--- src/rtl/act_out_drain.sv ---
// Purpose : drains a PE output-activation register file to the outbound NI as (index, value) words, then clears it.
// Latency : start in cycle 0 -> first read in cycle 1 -> first tx_valid in cycle 3; one word per cycle sustained.
// Backpr. : tx_ready low holds the FIFO head stable; reads stop while FIFO + inflight read hold 2 entries.
// Ports   : clk/rst (async active-low); start, num_act, skip_zero control a drain; busy/done report it;
//           out_act_read_* is the register-file read port (1-cycle read latency); out_act_clear wipes the file;
//           tx_valid/tx_ready/tx_data/tx_addr is the outbound handshake toward the router injection port.
module act_out_drain #(
   parameter int PE_IDX     = 0,
   parameter int DATA_WIDTH = 16,
   parameter int ACT_NO     = 16,
   parameter int ADDR_WIDTH = 4
) (
   input  logic                  clk,
   input  logic                  rst,
   input  logic                  start,
   input  logic [ADDR_WIDTH:0]   num_act,
   input  logic                  skip_zero,
   output logic                  busy,
   output logic                  done,
   output logic                  out_act_read_en,
   output logic [ADDR_WIDTH-1:0] out_act_read_addr,
   input  logic [DATA_WIDTH-1:0] out_act_read_data,
   output logic                  out_act_clear,
   output logic                  tx_valid,
   input  logic                  tx_ready,
   output logic [DATA_WIDTH-1:0] tx_data,
   output logic [ADDR_WIDTH-1:0] tx_addr
);

   // PE_IDX only identifies the instance in simulation logs; it is range-checked here with the address width.
   if (ADDR_WIDTH != $clog2(ACT_NO) || PE_IDX < 0) begin : g_bad_params
      $error("act_out_drain: inconsistent parameters");
   end

   typedef enum logic [1:0] {S_IDLE, S_READ, S_CLEAR} state_t;

   localparam logic [ADDR_WIDTH:0] ACT_NO_W = (ADDR_WIDTH+1)'(ACT_NO);

   state_t                  state_q, state_d;
   logic [ADDR_WIDTH:0]     rd_ptr_q;
   logic [ADDR_WIDTH:0]     n_q;
   logic [ADDR_WIDTH:0]     n_clamped;
   logic                    skip_q;
   logic                    inflight_q;
   logic [ADDR_WIDTH-1:0]   tag_q;

   // Two-entry output FIFO holding {index, value}.
   logic [DATA_WIDTH-1:0]   mem_data [2];
   logic [ADDR_WIDTH-1:0]   mem_addr [2];
   logic                    wr_sel_q, rd_sel_q;
   logic [1:0]              cnt_q;

   logic                    push, pop, credit, drain_empty;

   assign n_clamped = (num_act > ACT_NO_W) ? ACT_NO_W : num_act;

   assign tx_valid = (cnt_q != 2'd0);
   assign tx_data  = mem_data[rd_sel_q];
   assign tx_addr  = mem_addr[rd_sel_q];
   assign pop      = tx_valid & tx_ready;

   // A returning zero under skip_zero is dropped; its credit frees up simply because inflight clears.
   assign push = inflight_q & ~(skip_q & (out_act_read_data == '0));

   // Issue only if buffered + outstanding, after this cycle's pop, stays below the FIFO depth.
   assign credit = ({1'b0, cnt_q} + {2'b0, inflight_q}) < (3'd2 + {2'b0, pop});

   // With no read outstanding, nothing can be pushed this cycle, so a pop of the last entry empties it.
   assign drain_empty = !inflight_q && ((cnt_q == 2'd0) || ((cnt_q == 2'd1) && pop));

   assign out_act_read_addr = rd_ptr_q[ADDR_WIDTH-1:0];

   // ---------------- FSM: state register ----------------
   always_ff @(posedge clk or negedge rst) begin
      if (!rst) state_q <= S_IDLE;
      else      state_q <= state_d;
   end

   // ---------------- FSM: next state ----------------
   always_comb begin
      state_d = state_q;
      case (state_q)
         S_IDLE:  if (start) state_d = (n_clamped == '0) ? S_CLEAR : S_READ;
         S_READ:  if ((rd_ptr_q == n_q) && drain_empty) state_d = S_CLEAR;
         S_CLEAR: state_d = S_IDLE;
         default: state_d = S_IDLE;
      endcase
   end

   // ---------------- FSM: outputs ----------------
   always_comb begin
      busy            = (state_q != S_IDLE);
      done            = (state_q == S_CLEAR);
      out_act_clear   = (state_q == S_CLEAR);
      out_act_read_en = (state_q == S_READ) && (rd_ptr_q < n_q) && credit;
   end

   // ---------------- datapath ----------------
   always_ff @(posedge clk or negedge rst) begin
      if (!rst) begin
         rd_ptr_q   <= '0;
         n_q        <= '0;
         skip_q     <= 1'b0;
         inflight_q <= 1'b0;
         tag_q      <= '0;
         wr_sel_q   <= 1'b0;
         rd_sel_q   <= 1'b0;
         cnt_q      <= 2'd0;
         for (int i = 0; i < 2; i++) begin
            mem_data[i] <= '0;
            mem_addr[i] <= '0;
         end
      end else begin
         if ((state_q == S_IDLE) && start) begin
            n_q      <= n_clamped;
            skip_q   <= skip_zero;
            rd_ptr_q <= '0;
         end else if (out_act_read_en) begin
            rd_ptr_q <= rd_ptr_q + 1'b1;
         end

         inflight_q <= out_act_read_en;
         if (out_act_read_en) tag_q <= out_act_read_addr;

         if (push) begin
            mem_data[wr_sel_q] <= out_act_read_data;
            mem_addr[wr_sel_q] <= tag_q;
            wr_sel_q           <= ~wr_sel_q;
         end
         if (pop) rd_sel_q <= ~rd_sel_q;

         cnt_q <= cnt_q + {1'b0, push} - {1'b0, pop};
      end
   end

endmodule

--- config.mk ---
export PLATFORM = asap7
export DESIGN_NAME = act_out_drain
export DESIGN_NICKNAME = d
export VERILOG_FILES = /design/src/rtl/act_out_drain.sv
export SDC_FILE = /design/constraint.sdc
export NUM_CORES = 1
export LEC_CHECK = 0
export ABC_AREA = 1
export BUFFER_PORTS_ARGS = -buffer_cell BUFx4_ASAP7_75t_R
export CAP_MARGIN = 20
export CORE_MARGIN = 1.2
export CORE_UTILIZATION = 44
export CORNER = BC
export CTS_BUF_LIST = BUFx8_ASAP7_75t_R
export CTS_CLUSTER_DIAMETER = 50
export DETAILED_ROUTE_END_ITERATION = 8
export PLACE_DENSITY = 0.66
export SETUP_SLACK_MARGIN = 2.0
export SYNTH_ARGS = -nofsm -noshare
export SYNTH_HDL_FRONTEND = slang
export SYNTH_SLANG_ARGS = --single-unit
--- constraint.sdc ---
# times in ps, capacitances in fF
create_clock -name clk -period 405 [get_ports clk]
set_input_delay 101.25 -clock clk [delete_from_list [all_inputs] [get_ports clk]]
set_output_delay 101.25 -clock clk [all_outputs]
set_load 0.5 [all_outputs]
--- asap7_excerpts/config.mk ---
# From asap7/config.mk (excerpt)
# The design's config.mk overrides what is set with ?=.
export DONT_USE_CELLS          = *x1p*_ASAP7* *xp*_ASAP7*
export DONT_USE_CELLS          += SDF* ICG*
export IO_PLACER_H             ?= M4
export IO_PLACER_V             ?= M5
export MIN_ROUTING_LAYER       ?= M2
export MIN_CLK_ROUTING_LAYER   ?= M4
export MAX_ROUTING_LAYER       ?= M7
--- asap7_excerpts/tech.lef ---
# From asap7/lef/asap7_tech_1x_201209.lef (excerpt)
LAYER M2
  TYPE ROUTING ;
  DIRECTION HORIZONTAL ;
  WIDTH 0.018 ;
  PITCH 0.045 0.036 ;
END M2
LAYER M3
  TYPE ROUTING ;
  DIRECTION VERTICAL ;
  PITCH 0.036 ;
  WIDTH 0.018 ;
END M3
LAYER M4
  TYPE ROUTING ;
  DIRECTION HORIZONTAL ;
  PITCH 0.048 ;
  WIDTH 0.024 ;
END M4
LAYER M5
  TYPE ROUTING ;
  DIRECTION VERTICAL ;
  PITCH 0.048 ;
  WIDTH 0.024 ;
END M5
LAYER M6
  TYPE ROUTING ;
  DIRECTION HORIZONTAL ;
  PITCH 0.064 ;
  WIDTH 0.032 ;
END M6
LAYER M7
  TYPE ROUTING ;
  DIRECTION VERTICAL ;
  PITCH 0.064 ;
  WIDTH 0.032 ;
  TYPE ROUTING ;
  DIRECTION VERTICAL ;
END M7
# From asap7/lef/asap7sc7p5t_28_R_1x_220121a.lef (excerpt)
SITE asap7sc7p5t
  CLASS CORE ;
  SIZE 0.054 BY 0.270 ;
END asap7sc7p5t
--- asap7_excerpts/setRC.tcl ---
# From asap7/setRC.tcl (excerpt)
# kohm/um and fF/um, for estimates until the routed wires are extracted.
set_layer_rc -layer M2 -resistance 4.62311E-02 -capacitance 1.84542E-01
set_layer_rc -layer M3 -resistance 3.63251E-02 -capacitance 1.53955E-01
set_layer_rc -layer M4 -resistance 2.03083E-02 -capacitance 1.89434E-01
set_layer_rc -layer M5 -resistance 1.93005E-02 -capacitance 1.71593E-01
set_layer_rc -layer M6 -resistance 1.18619E-02 -capacitance 1.76146E-01
set_layer_rc -layer M7 -resistance 1.25311E-02 -capacitance 1.47030E-01
set_wire_rc -signal -resistance 3.23151E-02 -capacitance 1.73323E-01
set_wire_rc -clock -resistance 5.13971E-02 -capacitance 1.44549E-01
--- asap7_excerpts/cells.lib ---
/* Parts of the Liberty data used for synthesis and timing (excerpt, values as in the source). It
   holds, for a selection of cell families, the type with the most total area after synthesis. Some
   cells of the worst setup path after synthesis are included. Delay tables are given for some arcs
   of that path, cut to the rows and columns near its slews and loads. Units and nominal conditions,
   the same in each file, are given once. Everything else is left out. */
/* asap7/lib/NLDM/asap7sc7p5t_AO_RVT_FF_nldm_211120.lib.gz */
library (asap7sc7p5t_AO_RVT_FF_nldm_211120) {
  delay_model : table_lookup;
  capacitive_load_unit (1,ff);
  leakage_power_unit : "1pW";
  time_unit : "1ps";
  voltage_unit : "1V";
  nom_temperature : 0;
  nom_voltage : 0.77;
  operating_conditions (PVT_0P77V_0C) {
    process : 1;
    temperature : 0;
    voltage : 0.77;
  }
  cell (AO21x1_ASAP7_75t_R) {
    area : 0.08748;
    leakage_power () {
      value : 82.0151;
    }
    pin (Y) {
      direction : output;
      function : "(A1 * A2) + (B)";
    }
    pin (A1) {
      direction : input;
      capacitance : 0.620008;
      rise_capacitance : 0.620008;
      fall_capacitance : 0.611597;
    }
    pin (A2) {
      direction : input;
      capacitance : 0.634173;
      rise_capacitance : 0.634173;
      fall_capacitance : 0.634001;
    }
    pin (B) {
      direction : input;
      capacitance : 0.634463;
      rise_capacitance : 0.626818;
      fall_capacitance : 0.634463;
    }
  }
}
/* asap7/lib/NLDM/asap7sc7p5t_INVBUF_RVT_FF_nldm_220122.lib.gz */
library (asap7sc7p5t_INVBUF_RVT_FF_nldm_211120) {
  lu_table_template (delay_template_7x7_x1) {
    variable_1 : input_net_transition;
    variable_2 : total_output_net_capacitance;
  }
  cell (BUFx4f_ASAP7_75t_R) {
    area : 0.11664;
    pin (Y) {
      direction : output;
      function : "A";
      timing () {
        related_pin : "A";
        timing_sense : positive_unate;
        timing_type : combinational;
        cell_fall (delay_template_7x7_x1) {
          index_1 ("10, 20");
          index_2 ("2.88, 5.76, 11.52, 23.04");
          values ( \
            "14.5053, 16.6978, 20.4654, 27.4395", \
            "17.5658, 19.7144, 23.497, 30.4303" \
          );
        }
      }
    }
    pin (A) {
      direction : input;
      capacitance : 1.08995;
      rise_capacitance : 1.08995;
      fall_capacitance : 1.08939;
    }
  }
  cell (INVx1_ASAP7_75t_R) {
    area : 0.04374;
    pin (Y) {
      direction : output;
      function : "!A";
      timing () {
        related_pin : "A";
        timing_sense : negative_unate;
        timing_type : combinational;
        cell_fall (delay_template_7x7_x1) {
          index_1 ("10, 20");
          index_2 ("0.72, 1.44, 2.88");
          values ( \
            "5.91043, 7.93671, 11.3697", \
            "7.4414, 10.1602, 14.3589" \
          );
        }
      }
    }
    pin (A) {
      direction : input;
      capacitance : 0.683716;
      rise_capacitance : 0.683678;
      fall_capacitance : 0.683716;
    }
  }
}
/* asap7/lib/NLDM/asap7sc7p5t_OA_RVT_FF_nldm_211120.lib.gz */
library (asap7sc7p5t_OA_RVT_FF_nldm_211120) {
  lu_table_template (delay_template_7x7_x1) {
    variable_1 : input_net_transition;
    variable_2 : total_output_net_capacitance;
  }
  cell (OA21x2_ASAP7_75t_R) {
    area : 0.10206;
    pin (Y) {
      direction : output;
      function : "(A1 * B) + (A2 * B)";
      timing () {
        related_pin : "A2";
        timing_sense : positive_unate;
        timing_type : combinational;
        cell_fall (delay_template_7x7_x1) {
          index_1 ("5, 10, 20");
          index_2 ("1.44, 2.88");
          values ( \
            "16.8908, 19.3758", \
            "18.2879, 20.7219", \
            "21.2878, 23.7336" \
          );
        }
      }
    }
    pin (A1) {
      direction : input;
      capacitance : 0.618357;
      rise_capacitance : 0.61012;
      fall_capacitance : 0.618357;
    }
    pin (A2) {
      direction : input;
      capacitance : 0.64849;
      rise_capacitance : 0.64849;
      fall_capacitance : 0.648421;
    }
    pin (B) {
      direction : input;
      capacitance : 0.636321;
      rise_capacitance : 0.636321;
      fall_capacitance : 0.629252;
    }
  }
}
/* asap7/lib/NLDM/asap7sc7p5t_SIMPLE_RVT_FF_nldm_211120.lib.gz */
library (asap7sc7p5t_SIMPLE_RVT_FF_nldm_250407) {
  lu_table_template (delay_template_7x7) {
    variable_1 : input_net_transition;
    variable_2 : total_output_net_capacitance;
  }
  cell (NAND3x1_ASAP7_75t_R) {
    area : 0.16038;
    pin (Y) {
      direction : output;
      function : "(!A) + (!B) + (!C)";
      timing () {
        related_pin : "B";
        timing_sense : negative_unate;
        timing_type : combinational;
        cell_rise (delay_template_7x7) {
          index_1 ("5, 10");
          index_2 ("1.44, 2.88, 5.76");
          values ( \
            "11.3301, 15.2673, 22.9821", \
            "12.8956, 16.8746, 24.6439" \
          );
        }
      }
    }
    pin (A) {
      direction : input;
      capacitance : 1.42068;
      rise_capacitance : 1.41627;
      fall_capacitance : 1.42068;
    }
    pin (B) {
      direction : input;
      capacitance : 1.38196;
      rise_capacitance : 1.38196;
      fall_capacitance : 1.33708;
    }
    pin (C) {
      direction : input;
      capacitance : 1.33341;
      rise_capacitance : 1.33341;
      fall_capacitance : 1.28371;
    }
  }
  cell (NOR2x1_ASAP7_75t_R) {
    area : 0.08748;
    cell_leakage_power : 45.8729;
    leakage_power () {
      value : 45.8729;
    }
    pin (Y) {
      direction : output;
      function : "(!A * !B)";
      timing () {
        related_pin : "B";
        timing_sense : negative_unate;
        timing_type : combinational;
        cell_rise (delay_template_7x7) {
          index_1 ("5, 10");
          index_2 ("0.72, 1.44");
          values ( \
            "5.97304, 7.93538", \
            "7.35075, 9.4301" \
          );
        }
        cell_fall (delay_template_7x7) {
          index_1 ("10, 20, 40, 80");
          index_2 ("1.44, 2.88, 5.76");
          values ( \
            "9.07232, 12.5792, 19.3799", \
            "11.4265, 15.6103, 22.5113", \
            "14.5169, 20.0074, 28.5541", \
            "18.6409, 25.8586, 37.1815" \
          );
        }
      }
    }
    pin (A) {
      direction : input;
      capacitance : 1.08944;
      rise_capacitance : 1.05275;
      fall_capacitance : 1.08944;
    }
    pin (B) {
      direction : input;
      capacitance : 1.10419;
      rise_capacitance : 1.10419;
      fall_capacitance : 1.10223;
    }
  }
}
/* asap7/lib/NLDM/asap7sc7p5t_SEQ_RVT_FF_nldm_220123.lib */
library (asap7sc7p5t_SEQ_RVT_FF_nldm_220123) {
  cell (DFFASRHQNx1_ASAP7_75t_R) {
    area : 0.37908;
    leakage_power () {
      value : 190.671;
    }
    pin (QN) {
      direction : output;
      function : "IQN";
    }
    pin (CLK) {
      direction : input;
      capacitance : 0.503152;
      rise_capacitance : 0.503152;
      fall_capacitance : 0.502958;
    }
    pin (D) {
      direction : input;
      capacitance : 0.623429;
      rise_capacitance : 0.623429;
      fall_capacitance : 0.620511;
    }
    pin (RESETN) {
      direction : input;
      capacitance : 0.802909;
      rise_capacitance : 0.802909;
      fall_capacitance : 0.800303;
    }
    pin (SETN) {
      direction : input;
      capacitance : 1.16446;
      rise_capacitance : 1.16211;
      fall_capacitance : 1.16446;
    }
    ff (IQN,IQNN) {
      clear : "!SETN";
      clocked_on : "CLK";
      next_state : "!D";
      preset : "!RESETN";
    }
  }
}
# --- Word-level counts from Yosys, hierarchy flattened ---
# Cells that the tools add are included.
totals:
  regBits: 62
  inputBits: 26
  output_inout_bits: 29
  wordCells: 74
op_classes:
  n_addsub: 5
  n_lt_le_gt_ge: 6
  n_eq_ne: 6
  muxes: 19
  n_bitwise: 8
  reduce_logical: 17
ops:
  columns: ["op", "count"]
  rows:
  - ["2-to-1 mux 16 bit", 4]
  - ["bitwise mux 32 bit", 1]
  - ["demux 16 bit (select 1 bit)", 1]
  - ["logical NOT 16 bit", 1]
  - ["2-to-1 mux 4 bit", 4]
  - ["2-to-1 mux 5 bit", 3]
  - ["bitwise mux 8 bit", 1]
  - ["logical AND 1 bit", 7]
  - ["2-to-1 mux 2 bit", 3]
  - ["nonzero test 2 bit", 3]
  - ["adder 5 x 1 -> 5 bit (second input constant)", 1]
  - ["equality test 5 bit", 1]
  - ["greater-than comparator 5 bit (second input constant)", 1]
  - ["logical NOT 5 bit", 1]
  - ["less-than comparator 5 bit", 1]
  - ["demux 4 bit (select 1 bit)", 1]
  - ["equality test 2 x 1 -> 1 bit (second input constant)", 2]
  - ["greater-or-equal comparator 2 bit (second input constant)", 2]
  - ["logical NOT 2 bit", 2]
  - ["inequality test 2 bit (second input constant)", 2]
  - ["NOT 1 -> 2 bit", 2]
  - ["case mux 2 bit (2 select lines)", 1]
  - ["adder 2 x 1 -> 3 bit", 1]
  - ["adder 2 x 1 -> 3 bit (first input constant)", 1]
  - ["10 further kinds", 14]

# --- Logic depth before layout (Yosys ltp) ---
depth:
  depth_word: 8
  depth_mapped: 9
  ltp_nobuf: 9

# --- Worst setup path before layout ---
# OpenSTA, ideal clock, no wires.
synth_path:
  kind: "input -> output"
  startpoint: "input port tx_ready"
  endpoint: "output port out_act_read_en"
  arrival_time_ps: 185.3
  required_ps: 303.8
  path_slack_ps: 118.5
  cell_stages: 6
  n_path_buf: 1
  cell_sequence: "OA21x2 NOR2x1 INVx1 NAND3x1 NOR2x1 BUFx4f"
synth_between:
  elab_chain_len: 4
synth_rtl:
  columns: ["item", "line_no", "rtl"]
  rows:
  - ["from (decl)", "25", "input logic tx_ready,"]
  - ["bitwise AND 1 bit", "60", "assign pop = tx_valid & tx_ready;"]
  - ["adder 2 x 1 -> 3 bit", "66", "assign credit = ({1'b0, cnt_q} + {2'b0, inflight_q}) < (3'd2 + {2'b0, pop});"]
  - ["less-than comparator 3 bit", "66", null]
  - ["logical AND 1 bit", "95", "out_act_read_en = (state_q == S_READ) && (rd_ptr_q < n_q) && credit;"]
  - ["to (decl)", "20", "output logic out_act_read_en,"]
# No other way between the ends.

# --- Worst setup path after layout ---
layout_path:
  startpoint: "register rd_sel_q"
  endpoint: "output port tx_data[12]"
layout_between:
  elab_chain_len: 4
layout_rtl:
  columns: ["item", "line_no", "rtl"]
  rows:
  - ["from (decl)", "50", "logic wr_sel_q, rd_sel_q;"]
  - ["from (signal assigned)", "130", "if (pop) rd_sel_q <= ~rd_sel_q;"]
  - ["NOT 1 -> 2 bit (not written as such)", "58", "assign tx_data = mem_data[rd_sel_q];"]
  - ["2-to-1 mux 16 bit (not written as such) (3 in series)", "58", null]
  - ["to (decl)", "26", "output logic [DATA_WIDTH-1:0] tx_data,"]
# No other way between the ends. The select of a mux whose other input is x is not followed.

# --- The excerpt's cells in the synthesized netlist ---
synth_cell_usage:
  columns: ["cell", "count", "area_um2"]
  rows:
  - ["DFFASRHQNx1", 62, 23.503]
  - ["AO21x1", 50, 4.374]
  - ["NOR2x1", 48, 4.199]
  - ["OA21x2", 20, 2.041]
  - ["INVx1", 44, 1.925]
  - ["NAND3x1", 2, 0.321]
  - ["BUFx4f", 1, 0.117]
  - ["types not in the excerpt (18)", 120, 11.722]
  - ["total", 347, 48.201]

# --- Worst setup path after synthesis, arc by arc ---
# OpenSTA, ideal clock, no wires.
synth_path_start:
  kind: "input -> output"
  input_arrival_ps: 101.2
synth_arcs:
  columns: ["cell", "arc", "edges", "in_slew_ps", "output_load_fF", "arc_delay_ps"]
  rows:
  - ["OA21x2", "A2 -> Y", "fall -> fall", 0.0, 1.74, 16.0]
  - ["NOR2x1", "B -> Y", "fall -> rise", 9.4, 0.68, 7.1]
  - ["INVx1", "A -> Y", "rise -> fall", 11.0, 1.34, 7.9]
  - ["NAND3x1", "B -> Y", "fall -> rise", 9.4, 3.50, 18.3]
  - ["NOR2x1", "B -> Y", "rise -> fall", 30.8, 1.64, 13.8]
  - ["BUFx4f", "A -> Y", "fall -> fall", 15.7, 9.57, 20.9]
synth_path_end:
  arrival_time_ps: 185.3
  required_ps: 303.8
  path_slack_ps: 118.5

==> impl_metrics.tcl <==
set metrics [dict create \
    crit_end "tx_data[12]" \
    synth_ff_type "DFFASRHQNx1" \
    fin_ws_ps 93.2 \
    critical_path.top_delay_family "flip-flops" \
    ant_nets 0 \
    fin_skew_ps 1.76 \
    rsz0062_at_grt "false" \
    final_max_slew_viol_count 0 \
    cts_buffers 9 \
    startpoint_type "flop" \
    synth_seq_cells 62 \
    worst_ep_arrival_time_ps 211 \
    hold_viol 0 \
    via_per_inst 5.97 \
    seqPwrFrac_pct 30.1 \
    synth.top_cell.area_share_pct 48.8 \
    fmax_mhz 3210 \
    finalNetCount 481 \
    yosysWarnings 1 \
    ios 55 \
    fin_cells 536 \
    path_cells "BUFx6f, NOR2x1, AO21x1, BUFx4" \
    p_int_uw 449 \
    hp-class "flop to flop" \
    wl_m3_microns 424 \
    antennaDiodeCount 0 \
    synth.distinct_cells 25 \
    regToRegSetupSlack_ps 155 \
    die_x_microns 12.9 \
    min_period_ps 312 \
    placedCellCount 520 \
    yosysTopAreaCell "DFFASRHQNx1" \
    p_leak_uw 0.0329 \
    placed_area_sq_um 57.2 \
    worst-path-stages 4 \
    cts-root-buf "BUFx8" \
    drt_first_pass_iters 2 \
    post-route-period-util_pct 77.0 \
    cts_buffer_depth 2 \
    start_util_pct 45.1 \
    grt_first_pass_wirelength_microns 1460 \
    htreeDepth 3 \
    syn_to_final_growth_pct 23.6 \
    wl_microns 868 \
    r2r_cells 3 \
    track_usage_pct 6.81 \
    synth.avg_cell_area_sq_um 0.139 \
    critPathMaxStageDelay_ps 81 \
    dieHeight_microns 12.9 \
    outcome "finished, final reports clean" \
    gr-total-overflow 0 \
    dr.first_iter.drc_count 50 \
    dr_total_vias 3198 \
    postCtsHoldBufs 0 \
    cts_resized 0 \
    p_sw_share_pct 30.1 \
    die-area_sq_um 166 \
    synth-seq-area-share_pct 48.8 \
    combPwrFrac_pct 34.9 \
    hold_ws_ps 43.2 \
    place_ws_ps 89.9 \
    wl_m2_microns 343 \
    cap_violations 0 \
    cp-startpoint "rd_sel_q$_DFFE_PN0P_" \
    ir_worst_vdd_uv 4230 \
    synth.most_common_cell "DFFASRHQNx1" \
    cts_setup_buffers 0 \
    cp-end-kind "output pin" \
    tightest_slew_ps 156 \
    synthCells 347 \
    setup_tns_ps 0 \
    cts.sinks 62 \
    fp-row-count 38 \
    setup_viol 0 \
    worst-path-max-fanout 28 \
    clock_latency_ps 39 \
    synth_area_leaders "DFFASRHQNx1 49%, AO21x1 9.1%, NOR2x1 8.7%" \
    pwr-share-clk_pct 35.0 \
    r2r-end "mem_data[1]$_DFFE_PN0P_" \
    clk_pin_slew_worst_paths_ps 11 \
    max_slew_margin_pct 51.3 \
    hpwl_microns 631 \
    drive_above_1_share_pct 23.7 \
    place_congestion 0.529 \
    crit_required_ps 304 \
    grt_pass1_vias 3201 \
    ys_async_sr_fraction_pct 100 \
    synth_common_cells "62 x DFFASRHQNx1, 50 x AO21x1, 48 x NOR2x1" \
    route.m4.wl_microns 71 \
    wire_per_inst_microns 1.62 \
    critPathBufInv 2 \
    criticalPathCategory "flop to output pin" \
    io_buffers 54 \
    drcViolationCount 0 \
    p_switching_uw 193 \
    slowest_stage "DFFASRHQNx1" \
    core_sq_um 107 \
    syn-cell-area_sq_um 48.2 \
    rr_startpoint "wr_sel_q$_DFFE_PN0P_" \
    tritoncts "built" \
    p_per_area_mw_per_mm2 10800 \
    final_area_sq_um 59.6 \
    grt_max_degree 63 \
]
-- area by class of cell --
class / instances / area (sq um)
flip-flops and latches: 62 / 23.5
tie cells: 62 / 2.71
clock buffers: 12 / 2.10
fillers: 609 / 47.3
multi-input cells: 217 / 20.9
clock inverters: 4 / 0.248
well taps: 76 / 2.22
inverters: 46 / 2.04
repair buffers: 57 / 5.83
-- registers in the layout, summed over array words and instances, names as in the netlist --
name        count
mem_data       32
wr_sel_q        1
mem_addr        8
inflight_q      1
n_q             5
tag_q           4
skip_q          1
cnt_q           2
state_q         2
rd_ptr_q        5
rd_sel_q        1
-- how the worst min path moves through the flow --
stage,startpoint,to,slack [ps],cells past startpoint
floorplan,tag_q[1]$_DFFE_PN0P_,mem_addr[1]$_DFFE_PN0P_,42,1
global placement,tag_q[3]$_DFFE_PN0P_,mem_addr[3]$_DFFE_PN0P_,43,1
detailed placement,tag_q[2]$_DFFE_PN0P_,mem_addr[2]$_DFFE_PN0P_,43,1
CTS,tag_q[2]$_DFFE_PN0P_,mem_addr[2]$_DFFE_PN0P_,44,1
global route,tag_q[3]$_DFFE_PN0P_,mem_addr[3]$_DFFE_PN0P_,44,1
finish,tag_q[2]$_DFFE_PN0P_,mem_addr[2]$_DFFE_PN0P_,43,1
-- cells by family (layout without fill, tap and decap cells) --
group / Yosys count / in the layout / share of synthesized area (%)
flops: 62 / 62 / 48.8
buf+inv: 67 / 119 / 7.71
xor+xnor: 6 / 6 / 2.00
compound gates: 94 / 94 / 19.4
simple gates: 117 / 117 / 22.0
other cells: 1 / 62 / 0.0907
-- layer usage --
metal  GRT usage, %  share of wire (%)  vias to the layer above
M3             13.6                 49                      160
M5             2.73                3.5                        0
M1                -                  -                     1262
M7                0                  0                        -
M6                0                  0                        0
M4             2.09                8.2                       36
M2             15.0                 40                     1740
-- power by group through the flow --
stage	registers [uW]	clock network (uW)	logic, uW
floorplan	186	0	140
global placement	197	0	227
detailed placement	197	0	227
CTS	194	227	228
global route	195	236	237
finish	193	225	224
-- stage by stage --
| step | utilization [%] | power (uW) |
|---|---|---|
| 2_1_floorplan | - | 325 |
| 5_1_grt | 55.7 | 667 |
| 3_5_place_dp | 53.5 | 424 |
| 4_1_cts | 55.7 | 649 |
| 6_report | 55.7 | 643 |
| 3_3_place_gp | 53.5 | 424 |
-- placed cells by master, fill, tap and decap left out, types with 2 or more instances in the layout --
cell type | Yosys | final
AND2x2 | 6 | 6
AND3x1 | 21 | 21
AO21x1 | 50 | 50
AO22x1 | 4 | 4
AOI21x1 | 5 | 5
AOI22x1 | 3 | 3
BUFx3 | 2 | 2
BUFx4 | 0 | 54
BUFx8 | 0 | 12
DFFASRHQNx1 | 62 | 62
INVx1 | 44 | 45
INVx2 | 2 | 3
INVx3 | 0 | 2
NAND2x1 | 34 | 34
NAND2x2 | 2 | 2
NAND3x1 | 2 | 2
NOR2x1 | 48 | 48
OA21x2 | 20 | 20
OAI21x1 | 11 | 11
OR4x1 | 3 | 3
TIEHIx1 | 1 | 62
XNOR2x2 | 3 | 3
XOR2x2 | 3 | 3
Note: power is estimated with default switching activity, not from simulation.
